### src/rtl/fetch_stage.sv
// LEGv8 instruction-fetch stage with IF/ID pipeline register.
// Holds the PC, handles branch redirect, stall, flush and a saturating fetch counter.
module fetch_stage #(
  parameter int          N        = 64,
  parameter logic [N-1:0] RESET_PC = '0
) (
  input  logic         clk,
  input  logic         reset,
  output logic [N-1:0] imem_addr,
  input  logic [31:0]  imem_data,
  input  logic         pcsrc,
  input  logic [N-1:0] pcbranch,
  input  logic         stall,
  input  logic         flush,
  output logic [31:0]  instr_D,
  output logic [N-1:0] pc_D,
  output logic         valid_D,
  output logic [31:0]  fetch_count
);

  logic [N-1:0] pc_q, pc_d;
  logic [31:0]  instr_q, instr_d;
  logic [N-1:0] pc_id_q, pc_id_d;
  logic         valid_q, valid_d;
  logic [31:0]  cnt_q;
  logic [31:0]  cnt_d;
  logic         load;

  assign load = !flush && !stall;

  // Redirect outranks stall so a taken branch is never lost behind a hazard.
  always_comb begin
    pc_d = pc_q + N'(4);
    if (pcsrc) begin
      pc_d = {pcbranch[N-1:2], 2'b00};
    end else if (stall) begin
      pc_d = pc_q;
    end
  end

  always_comb begin
    instr_d = imem_data;
    pc_id_d = pc_q;
    valid_d = 1'b1;
    if (flush) begin
      instr_d = 32'h0;
      pc_id_d = '0;
      valid_d = 1'b0;
    end else if (stall) begin
      instr_d = instr_q;
      pc_id_d = pc_id_q;
      valid_d = valid_q;
    end
  end

  assign cnt_d = (load && (cnt_q != 32'hFFFF_FFFF)) ? cnt_q + 32'd1 : cnt_q;

  always_ff @(posedge clk) begin
    if (reset) begin
      pc_q    <= RESET_PC;
      instr_q <= 32'h0;
      pc_id_q <= '0;
      valid_q <= 1'b0;
      cnt_q   <= 32'h0;
    end else begin
      pc_q    <= pc_d;
      instr_q <= instr_d;
      pc_id_q <= pc_id_d;
      valid_q <= valid_d;
      cnt_q   <= cnt_d;
    end
  end

  assign imem_addr   = pc_q;
  assign instr_D     = instr_q;
  assign pc_D        = pc_id_q;
  assign valid_D     = valid_q;
  assign fetch_count = cnt_q;

endmodule

### config.mk
export PLATFORM = ihp-sg13g2
export DESIGN_NAME = fetch_stage
export DESIGN_NICKNAME = d
export VERILOG_FILES = /design/src/rtl/fetch_stage.sv
export SDC_FILE = /design/constraint.sdc
export NUM_CORES = 1
export LEC_CHECK = 0
export ABC_CLOCK_PERIOD_IN_PS = 2200
export BUFFER_PORTS_ARGS = -buffer_cell sg13g2_buf_2
export CAP_MARGIN = 30
export CORE_MARGIN = 25
export CORE_UTILIZATION = 40
export DETAILED_ROUTE_END_ITERATION = 10
export HOLD_SLACK_MARGIN = 0.03
export SLEW_MARGIN = 20
export SYNTH_ARGS = -nofsm -noshare
export SYNTH_HDL_FRONTEND = slang
export SYNTH_SLANG_ARGS = --single-unit
### constraint.sdc
create_clock -name clk -period 2.2 [get_ports clk]
set_input_delay 0.22 -clock clk [delete_from_list [all_inputs] [get_ports clk]]
set_output_delay 0.22 -clock clk [all_outputs]
set_load 0.02 [all_outputs]
==> impl_metrics.json, run 1 <==
{
  "status": "complete, but fails checks",
  "violations": "fanout limit",
  "viasPerCell": 5.40,
  "drive_gt1_frac": 0.216,
  "power_density_mw_per_mm2": 370,
  "clk_latency_ps": 380,
  "worstSetupPathType": "reg -> reg",
  "hold_class": "in -> reg",
  "grt_max_degree": 17,
  "final_common_cell": "buf_2",
  "antenna_cells": 0,
  "tightest_slew_ps": 395,
  "synth_warnings": 1,
  "drt_wl_total_mm": 45.4,
  "relSlewSlack": 0.842,
  "area_growth_syn_to_layout_pct": 36.4,
  "syn_inst": 1038,
  "portBuffers": 287,
  "final_cell_mix": "buf_2, dfrbpq_1, tiehi",
  "ir_worst_vdd_mv": 5.64,
  "vias": 8757,
  "finalHoldViolCount": 0,
  "cts_root_buf": "buf_8",
  "rsz0062_at_grt": "no",
  "core-area_sq_mm": 0.0423,
  "postSynthAreaPerCell_sq_um": 16.7,
  "fp.dieArea_sq_mm": 0.0666,
  "initial_utilization": 0.409,
  "ys_top_cells_by_area": "dfrbpq_1, a21oi_1, nand2_1",
  "netlist_area_sq_mm": 0.0173,
  "netlist-cell-type-count": 30,
  "synth_top_cell_by_area": "dfrbpq_1",
  "post-route-drc-count": 0,
  "path_clk_slew_ps": 30,
  "arrival_ps": 2120,
  "clock_path_buffers": 3,
  "ys_ff_latch": 189,
  "cts_buffers": 49,
  "end_kind": "flip-flop",
  "drv_fanout": 1,
  "tap_cells": 0,
  "die_y_um": 258,
  "io_pins": 294,
  "yosysSeqAreaShare": 0.535,
  "drtAntennaViolNets": 0,
  "htreeDepth": 5,
  "finalSetupTns_ps": 0,
  "first_pass_iters": 4,
  "drtIter0Drc": 465,
  "die_w_um": 258,
  "first_global_vias": 9049,
  "fillers": 2369,
  "synth_top_area_share": 0.535,
  "worst-endpoint-required_ps": 2450,
  "clock-sinks": 189,
  "setup_viol": 0,
  "setup.worst_path.start_class": "flip-flop",
  "fin_worst_skew_ps": 8.19,
  "critPathMaxFanout": 8,
  "timing.final.crit_share": 0.851,
  "cts_tree": "done",
  "fin_crit_ps": 1870,
  "fp-row-count": 54,
  "timing.fmax_mhz": 534,
  "finalNetCount": 1722,
  "grt.total_usage": 0.0884,
  "gp_congestion": 0.605,
  "grt-ovfl-total": 0,
  "p_leak_nw": 1300,
  "grt_first_pass_wirelength_mm": 66.3,
  "antenna_found_initial": 0,
  "drv_cap": 0,
  "synth-main-ff-cell": "dfrbpq_1",
  "totalPowerFinal_mw": 8.75,
  "dp_hpwl_mm": 35.5,
  "wl_per_cell_um": 28.0,
  "drv_slew": 0
}
==> through the flow <==
step	hold WS [ps]	instances	cell area (sq um)	worst slack [ps]	util
2_1_floorplan	323	1229	18700	695	-
3_3_place_gp	280	1509	21100	377	0.499
3_5_place_dp	290	1509	21100	331	0.499
4_1_cts	31.1	1620	23600	322	0.557
5_1_grt	30.0	1622	23600	164	0.558
6_report	47.9	1622	23600	327	0.558
==> metal layers <==
metal / part of all wire / track usage / vias to the layer above / wire, um
Metal5: 0.00015 / 0 / - / 7
Metal2: 0.53 / 0.215 / 4010 / 23900
Metal3: 0.45 / 0.143 / 118 / 20600
Metal4: 0.019 / 0.00309 / 2 / 853
Metal1: - / - / 4627 / -
==> cells by family (layout without fill, tap and decap cells) <==
family | Yosys count | count (layout) | synth area share
and+or+nand+nor | 457 | 457 | 0.238
AOI/OAI and AO/OA | 205 | 205 | 0.109
DFF | 189 | 189 | 0.535
buffers and inverters | 108 | 501 | 0.0528
xor gates and xnor gates | 77 | 77 | 0.0646
other | 2 | 193 | 0.000838
==> critical path: stages, from the launching register on <==
cell and delay, ps:
dfrbpq_1 270, and4_1 250, nand4_1 280, nor4_2 370
buf_2 220, nand4_1 150, xor2_1 130, a21oi_1 90
==> flip-flops by register name, summed over array words and instances (netlist names) <==
| name | flops |
|---|---|
| imem_addr | 62 |
| pc_D | 62 |
| fetch_count | 32 |
| instr_D | 32 |
| valid_D | 1 |
==> cells in the mapped netlist, types with 3 or more instances <==
| library cell | number |
|---|---|
| o21ai_1 | 41 |
| nor3_1 | 31 |
| a21oi_1 | 155 |
| xnor2_1 | 26 |
| nor2_1 | 60 |
| xor2_1 | 51 |
| nand3_1 | 38 |
| and3_1 | 7 |
| a21o_1 | 8 |
| nor4_1 | 10 |
| and2_1 | 16 |
| or2_1 | 3 |
| dfrbpq_1 | 189 |
| nand4_1 | 37 |
| nand2_1 | 133 |
| inv_1 | 12 |
| buf_2 | 13 |
| nor2b_1 | 5 |
| and4_1 | 14 |
| nor4_2 | 8 |
| buf_8 | 7 |
| nand2b_1 | 90 |
| buf_1 | 74 |
==> timing repair <==
action                                 CTS  global route
endpoints found under the hold margin   59             2
resized for setup                        0             0
setup buffers                            0             0
hold buffers                            59             2
==> power breakdown <==
group          switching (mW)  internal [mW]
sequential             0.0864           4.78
clock                    1.12           2.16
combinational           0.332          0.268
total                    1.54           7.21
==> worst paths after layout <==
check | from | endpoint | slack, ps | depth (start not counted)
setup / recovery | imem_addr[16]$_SDFFE_PP0P_ | imem_addr[47]$_SDFFE_PP0P_ | 330 | 7
hold / removal | pcbranch[15] | imem_addr[15]$_SDFFE_PP0P_ | 50 | 3
setup reg to reg | imem_addr[16]$_SDFFE_PP0P_ | imem_addr[47]$_SDFFE_PP0P_ | 330 | 7
hold reg to reg | pc_D[9]$_SDFFE_PP0N_ | pc_D[9]$_SDFFE_PP0N_ | 300 | 2
==> area by class of cell <==
cell class                      count  area, sq um  area share
Sequential cell                   189         9260       0.392
Clock buffer                       49         1500      0.0637
Inverter                           12         65.3     0.00277
Tie cell                          193         1400      0.0593
Clock inverter                      3         16.3    0.000691
Multi-Input combinational cell    739         7120       0.302
Timing Repair Buffer              437         4250       0.180
Power figures use the tool's default switching activity.
==> run 2, diff against run 1 <==
--- a/config.mk
+++ b/config.mk
@@ -11,7 +11,7 @@
 export CORE_MARGIN = 25
 export CORE_UTILIZATION = 40
 export DETAILED_ROUTE_END_ITERATION = 10
-export HOLD_SLACK_MARGIN = 0.03
+export HOLD_SLACK_MARGIN = 0.15
 export SLEW_MARGIN = 20
 export SYNTH_ARGS = -nofsm -noshare
 export SYNTH_HDL_FRONTEND = slang
==> impl_metrics.json, run 2 (synthesized netlist as in run 1, its figures left out) <==
{
  "status": "complete, but fails checks",
  "violations": "fanout limit",
  "drv_fanout": 1,
  "max_stage_delay_ps": 400,
  "power_density_mw_per_mm2": 362,
  "drtAntennaViolNets": 0,
  "reg2reg_slack_ps": 240,
  "worstHoldStart": "pcsrc",
  "clock-sinks": 189,
  "setup_viol": 0,
  "drt_wl_total_mm": 46.2,
  "worst-endpoint-required_ps": 2450,
  "vias": 8944,
  "htreeDepth": 5,
  "cts_tree": "done",
  "p_leak_nw": 1270,
  "grt_first_pass_wirelength_mm": 67.9,
  "clock_path_buffers": 3,
  "design_area_sq_mm": 0.0243,
  "clk_latency_ps": 380,
  "cpMaxStageDelayCell": "dlygate4sd3_1",
  "path_clk_slew_ps": 30,
  "fin_util": 0.574,
  "crit_family": "simple AND/OR/NAND/NOR gates",
  "first_pass_iters": 4,
  "worstPathCellList": "and4_1 > nand4_1 > nor4_2 > buf_1 > a21o_1 > a21oi_1 > nor3_1 > dlygate4sd3_1",
  "worstSetupPathType": "reg -> reg",
  "gp_congestion": 0.605,
  "worstRegToRegCells": 8,
  "antenna_found_initial": 0,
  "top_layer": "Metal5",
  "drv_cap": 0,
  "first_global_vias": 9241,
  "r2r-start": "imem_addr[16]$_SDFFE_PP0P_",
  "arrival_ps": 2210,
  "fin_crit_ps": 1960,
  "finalHoldViolCount": 0,
  "tightest_slew_ps": 396,
  "relSlewSlack": 0.842,
  "drive_gt1_frac": 0.211,
  "hold_ws_ps": 200,
  "end_kind": "flip-flop",
  "setup.worst_path.start_class": "flip-flop",
  "wl_metal2_mm": 24.6,
  "drv_slew": 0,
  "cp_num_buf_inv": 2,
  "dp_hpwl_mm": 35.5,
  "fp.dieArea_sq_mm": 0.0666,
  "fp-row-count": 54,
  "hold_class": "in -> reg",
  "area_growth_syn_to_layout_pct": 40.4,
  "tap_cells": 0,
  "wl_metal3_mm": 20.7,
  "seqPwrFrac": 0.553,
  "rsz0062_at_grt": "no",
  "antenna_cells": 0,
  "placed_area_sq_mm": 0.0211,
  "p_sw_frac": 0.175,
  "fin_worst_skew_ps": 8.57,
  "io_pins": 294,
  "drtIter0Drc": 576,
  "clkPwrFrac": 0.373,
  "post-route-drc-count": 0,
  "timing.fmax_mhz": 511,
  "finalSetupTns_ps": 0,
  "p_comb_frac": 0.074,
  "grt-ovfl-total": 0,
  "timing.rr.end": "imem_addr[33]$_SDFFE_PP0P_",
  "cp-startpoint": "imem_addr[16]$_SDFFE_PP0P_",
  "final_common_cell": "buf_2",
  "die_y_um": 258,
  "core-area_sq_mm": 0.0423,
  "wl_per_cell_um": 27.8,
  "totalPowerFinal_mw": 8.80,
  "timing.final.crit_share": 0.890,
  "final_cell_mix": "buf_2, dfrbpq_1, tiehi",
  "grt_max_degree": 17,
  "intPower_mw": 7.25,
  "viasPerCell": 5.38,
  "whs_endpoint": "imem_addr[4]$_SDFFE_PP0P_",
  "cts_root_buf": "buf_8",
  "initial_utilization": 0.409,
  "wl_metal4_um": 881,
  "finalNetCount": 1764,
  "cts_buffers": 49,
  "fillers": 2303,
  "die_w_um": 258,
  "p_switching_mw": 1.54,
  "ir_worst_vdd_mv": 5.65,
  "critPathMaxFanout": 8,
  "portBuffers": 287,
  "min_path_cells": 4,
  "grt.total_usage": 0.0903
}
-- run 2: cell types whose count changed in the layout (fill, tap and decap cells not counted), sizes merged --
cell	previous run	this run
dlygate4sd3	61	102
buf	425	426
-- run 2: power by group through the flow --
stage          Combinational [mW]  Sequential, mW  Clock [mW]
4_1_cts                     0.647            4.87        3.33
2_1_floorplan               0.253            4.94           0
5_1_grt                     0.712            4.88        3.48
6_report                    0.652            4.87        3.28
3_3_place_gp                0.522            4.90           0
3_5_place_dp                0.526            4.91           0
-- run 2: how the worst max path moves through the flow --
stage / to / depth (start not counted)
5_1_grt: imem_addr[33]$_SDFFE_PP0P_ / 8
4_1_cts: imem_addr[33]$_SDFFE_PP0P_ / 8
6_report: imem_addr[33]$_SDFFE_PP0P_ / 8
3_3_place_gp: imem_addr[19]$_SDFFE_PP0P_ / 7
2_1_floorplan: imem_addr[58]$_SDFFE_PP0P_ / 10
3_5_place_dp: imem_addr[38]$_SDFFE_PP0P_ / 8
-- run 2: worst min-delay path: stages --
cell     delay (ps)
buf_2           100
buf_1           120
nand2_1          50
a21oi_1          50
-- run 2: metal layers --
metal,GRT usage,vias up
Metal5,0,-
Metal4,0.00322,5
Metal3,0.144,120
Metal2,0.222,4103
Metal1,-,4716
-- run 2: repair_timing --
action | CTS | global route
hold buffers | 102 | 0
resized for setup | 0 | 0
setup endpoints to repair | 0 | 1
hold endpoints to repair | 96 | 0
setup buffers | 0 | 1
-- run 2: stage by stage --
step,worst slack [ps],std cells
6_report,242,1664
4_1_cts,80.9,1663
3_3_place_gp,377,1509
3_5_place_dp,331,1509
5_1_grt,103,1664
2_1_floorplan,695,1229
-- run 2: final cells by class --
cell class                 instances  area, sq um  area share
inverter                          12         65.3     0.00269
timing repair buffer             479         4930       0.203
multi-input combinational        739         7120       0.293
clock buffer                      49         1500      0.0619
tie                              193         1400      0.0577
sequential                       189         9260       0.381
clock inverter                     3         16.3    0.000672
==> run 3, diff against run 2 <==
--- a/config.mk
+++ b/config.mk
@@ -8,11 +8,13 @@
 export ABC_CLOCK_PERIOD_IN_PS = 2200
 export BUFFER_PORTS_ARGS = -buffer_cell sg13g2_buf_2
 export CAP_MARGIN = 30
+export CELL_PAD_IN_SITES_DETAIL_PLACEMENT = 0
+export CELL_PAD_IN_SITES_GLOBAL_PLACEMENT = 1
 export CORE_MARGIN = 25
 export CORE_UTILIZATION = 40
 export DETAILED_ROUTE_END_ITERATION = 10
 export HOLD_SLACK_MARGIN = 0.15
-export SLEW_MARGIN = 20
+export PLACE_DENSITY_LB_ADDON = 0.1
 export SYNTH_ARGS = -nofsm -noshare
 export SYNTH_HDL_FRONTEND = slang
 export SYNTH_SLANG_ARGS = --single-unit
==> impl_metrics.json, run 3 (synthesized netlist as in run 1, its figures left out) <==
{
  "status": "complete, but fails checks",
  "violations": "fanout limit",
  "first_global_vias": 9152,
  "drt_wl_total_mm": 45.0,
  "r2r-start": "imem_addr[5]$_SDFFE_PP0P_",
  "cts_root_buf": "buf_8",
  "ir_worst_vdd_mv": 9.78,
  "antenna_found_initial": 0,
  "timing.rr.end": "imem_addr[17]$_SDFFE_PP0P_",
  "tap_cells": 0,
  "regArea_sq_mm": 0.00926,
  "fp.dieArea_sq_mm": 0.0666,
  "relSlewSlack": 0.858,
  "power_density_mw_per_mm2": 361,
  "grt_first_pass_wirelength_mm": 65.9,
  "grt_max_degree": 17,
  "wl_per_cell_um": 26.9,
  "final_common_cell": "buf_2",
  "worst-endpoint-required_ps": 2460,
  "setup_viol": 0,
  "arrival_ps": 2270,
  "p_switching_mw": 1.52,
  "cts_buffers": 49,
  "finalHoldViolCount": 0,
  "final_cell_mix": "buf_2, dfrbpq_1, tiehi",
  "fin_crit_ps": 2010,
  "drtIter0Drc": 407,
  "totalPowerFinal_mw": 8.77,
  "seqPwrFrac": 0.555,
  "critPathMaxFanout": 7,
  "cts_tree": "done",
  "p_comb_frac": 0.073,
  "clock-sinks": 189,
  "worstSetupPathType": "reg -> reg",
  "wl_metal2_mm": 23.5,
  "finalSetupTns_ps": 0,
  "gp_congestion": 0.590,
  "drv_cap": 0,
  "first_pass_iters": 4,
  "timing.final.crit_share": 0.915,
  "tightest_slew_ps": 356,
  "finalNetCount": 1771,
  "fillers": 2346,
  "vias": 8768,
  "cp-startpoint": "imem_addr[5]$_SDFFE_PP0P_",
  "drtAntennaViolNets": 0,
  "intPower_mw": 7.25,
  "drive_gt1_frac": 0.209,
  "io_pins": 294,
  "rsz0062_at_grt": "no",
  "post-route-drc-count": 0,
  "path_clk_slew_ps": 30,
  "core-area_sq_mm": 0.0423,
  "worstHoldStart": "stall",
  "end_kind": "flip-flop",
  "drv_fanout": 1,
  "portBuffers": 287,
  "clk_latency_ps": 380,
  "worstRegToRegCells": 8,
  "timing.fmax_mhz": 497,
  "area_growth_syn_to_layout_pct": 40.5,
  "setup.worst_path.start_class": "flip-flop",
  "p_leak_nw": 1270,
  "wl_metal3_mm": 21.0,
  "reg2reg_slack_ps": 190,
  "whs_endpoint": "pc_D[61]$_SDFFE_PP0N_",
  "htreeDepth": 5,
  "viasPerCell": 5.25,
  "initial_utilization": 0.409,
  "die_w_um": 258,
  "grt-ovfl-total": 0,
  "fin_worst_skew_ps": 6.56,
  "fp-row-count": 54,
  "hold_class": "in -> reg",
  "drv_slew": 0,
  "multi_input_area_sq_mm": 0.00712,
  "cts-resized-gates": 0,
  "dp_hpwl_mm": 35.4,
  "grt.total_usage": 0.0876,
  "antenna_cells": 0,
  "clock_path_buffers": 3,
  "p_sw_frac": 0.174,
  "clkPwrFrac": 0.373,
  "wl_metal4_um": 378,
  "die_y_um": 258,
  "min_path_cells": 4
}
==> run 3: cell count changes in the layout (fill, tap and decap cells not counted) <==
cell and change:
buf_2 -1, dlygate4sd3_1 -2, buf_1 +10
==> run 3: power groups by stage <==
stage | logic (mW) | clock network, mW | registers (mW)
6_report | 0.639 | 3.27 | 4.87
5_1_grt | 0.703 | 3.48 | 4.88
4_1_cts | 0.642 | 3.33 | 4.87
3_5_place_dp | 0.524 | 0 | 4.91
3_3_place_gp | 0.521 | 0 | 4.90
2_1_floorplan | 0.253 | 0 | 4.94
==> run 3: layout make-up <==
class                      count  area share
clock buffer                  49      0.0618
sequential                   189       0.381
tie                          193      0.0576
timing repair buffer         486       0.204
inverter                      12     0.00268
multi-input combinational    739       0.293
clock inverter                 3    0.000671
==> run 3: timing repair <==
item	in CTS	in global routing
endpoints found under the setup margin	0	2
hold buffers	100	0
setup buffers	0	7
endpoints found under the hold margin	95	0
==> run 3: how the worst max path moves through the flow <==
stage	slack [ps]	end	cells after the start
final	190	imem_addr[17]$_SDFFE_PP0P_	8
after global routing	50	imem_addr[17]$_SDFFE_PP0P_	8
after CTS	40	imem_addr[17]$_SDFFE_PP0P_	8
after detailed placement	300	imem_addr[47]$_SDFFE_PP0P_	7
after global placement	340	imem_addr[47]$_SDFFE_PP0P_	7
after floorplan	690	imem_addr[58]$_SDFFE_PP0P_	10
==> run 3: per-layer routing <==
layer / vias up / share of wire / GRT usage
Metal2: 3957 / 0.52 / 0.210
Metal3: 85 / 0.47 / 0.147
Metal5: - / 0.00011 / 0
Metal4: 4 / 0.0084 / 0
Metal1: 4722 / - / -
==> run 3: worst max-delay path, cell delays in order (launching register included) <==
cell and delay, ps:
dfrbpq_1 250, nand4_1 260, or2_1 270, nor4_2 240, buf_1 190, a21o_1 130, a21oi_1 60, nor3_1 100
dlygate4sd3_1 380
==> run 3: per-stage QoR <==
| stage | setup WS [ps] | cells | cell area, sq um | hold WS, ps | utilization |
|---|---|---|---|---|---|
| after floorplan | 695 | 1229 | 18700 | 323 | - |
| after global placement | 343 | 1512 | 21100 | 281 | 0.499 |
| after detailed placement | 301 | 1512 | 21100 | 289 | 0.499 |
| after CTS | 35.2 | 1664 | 24300 | 157 | 0.574 |
| after global routing | 46.6 | 1671 | 24300 | 182 | 0.575 |
| final | 187 | 1671 | 24300 | 174 | 0.575 |
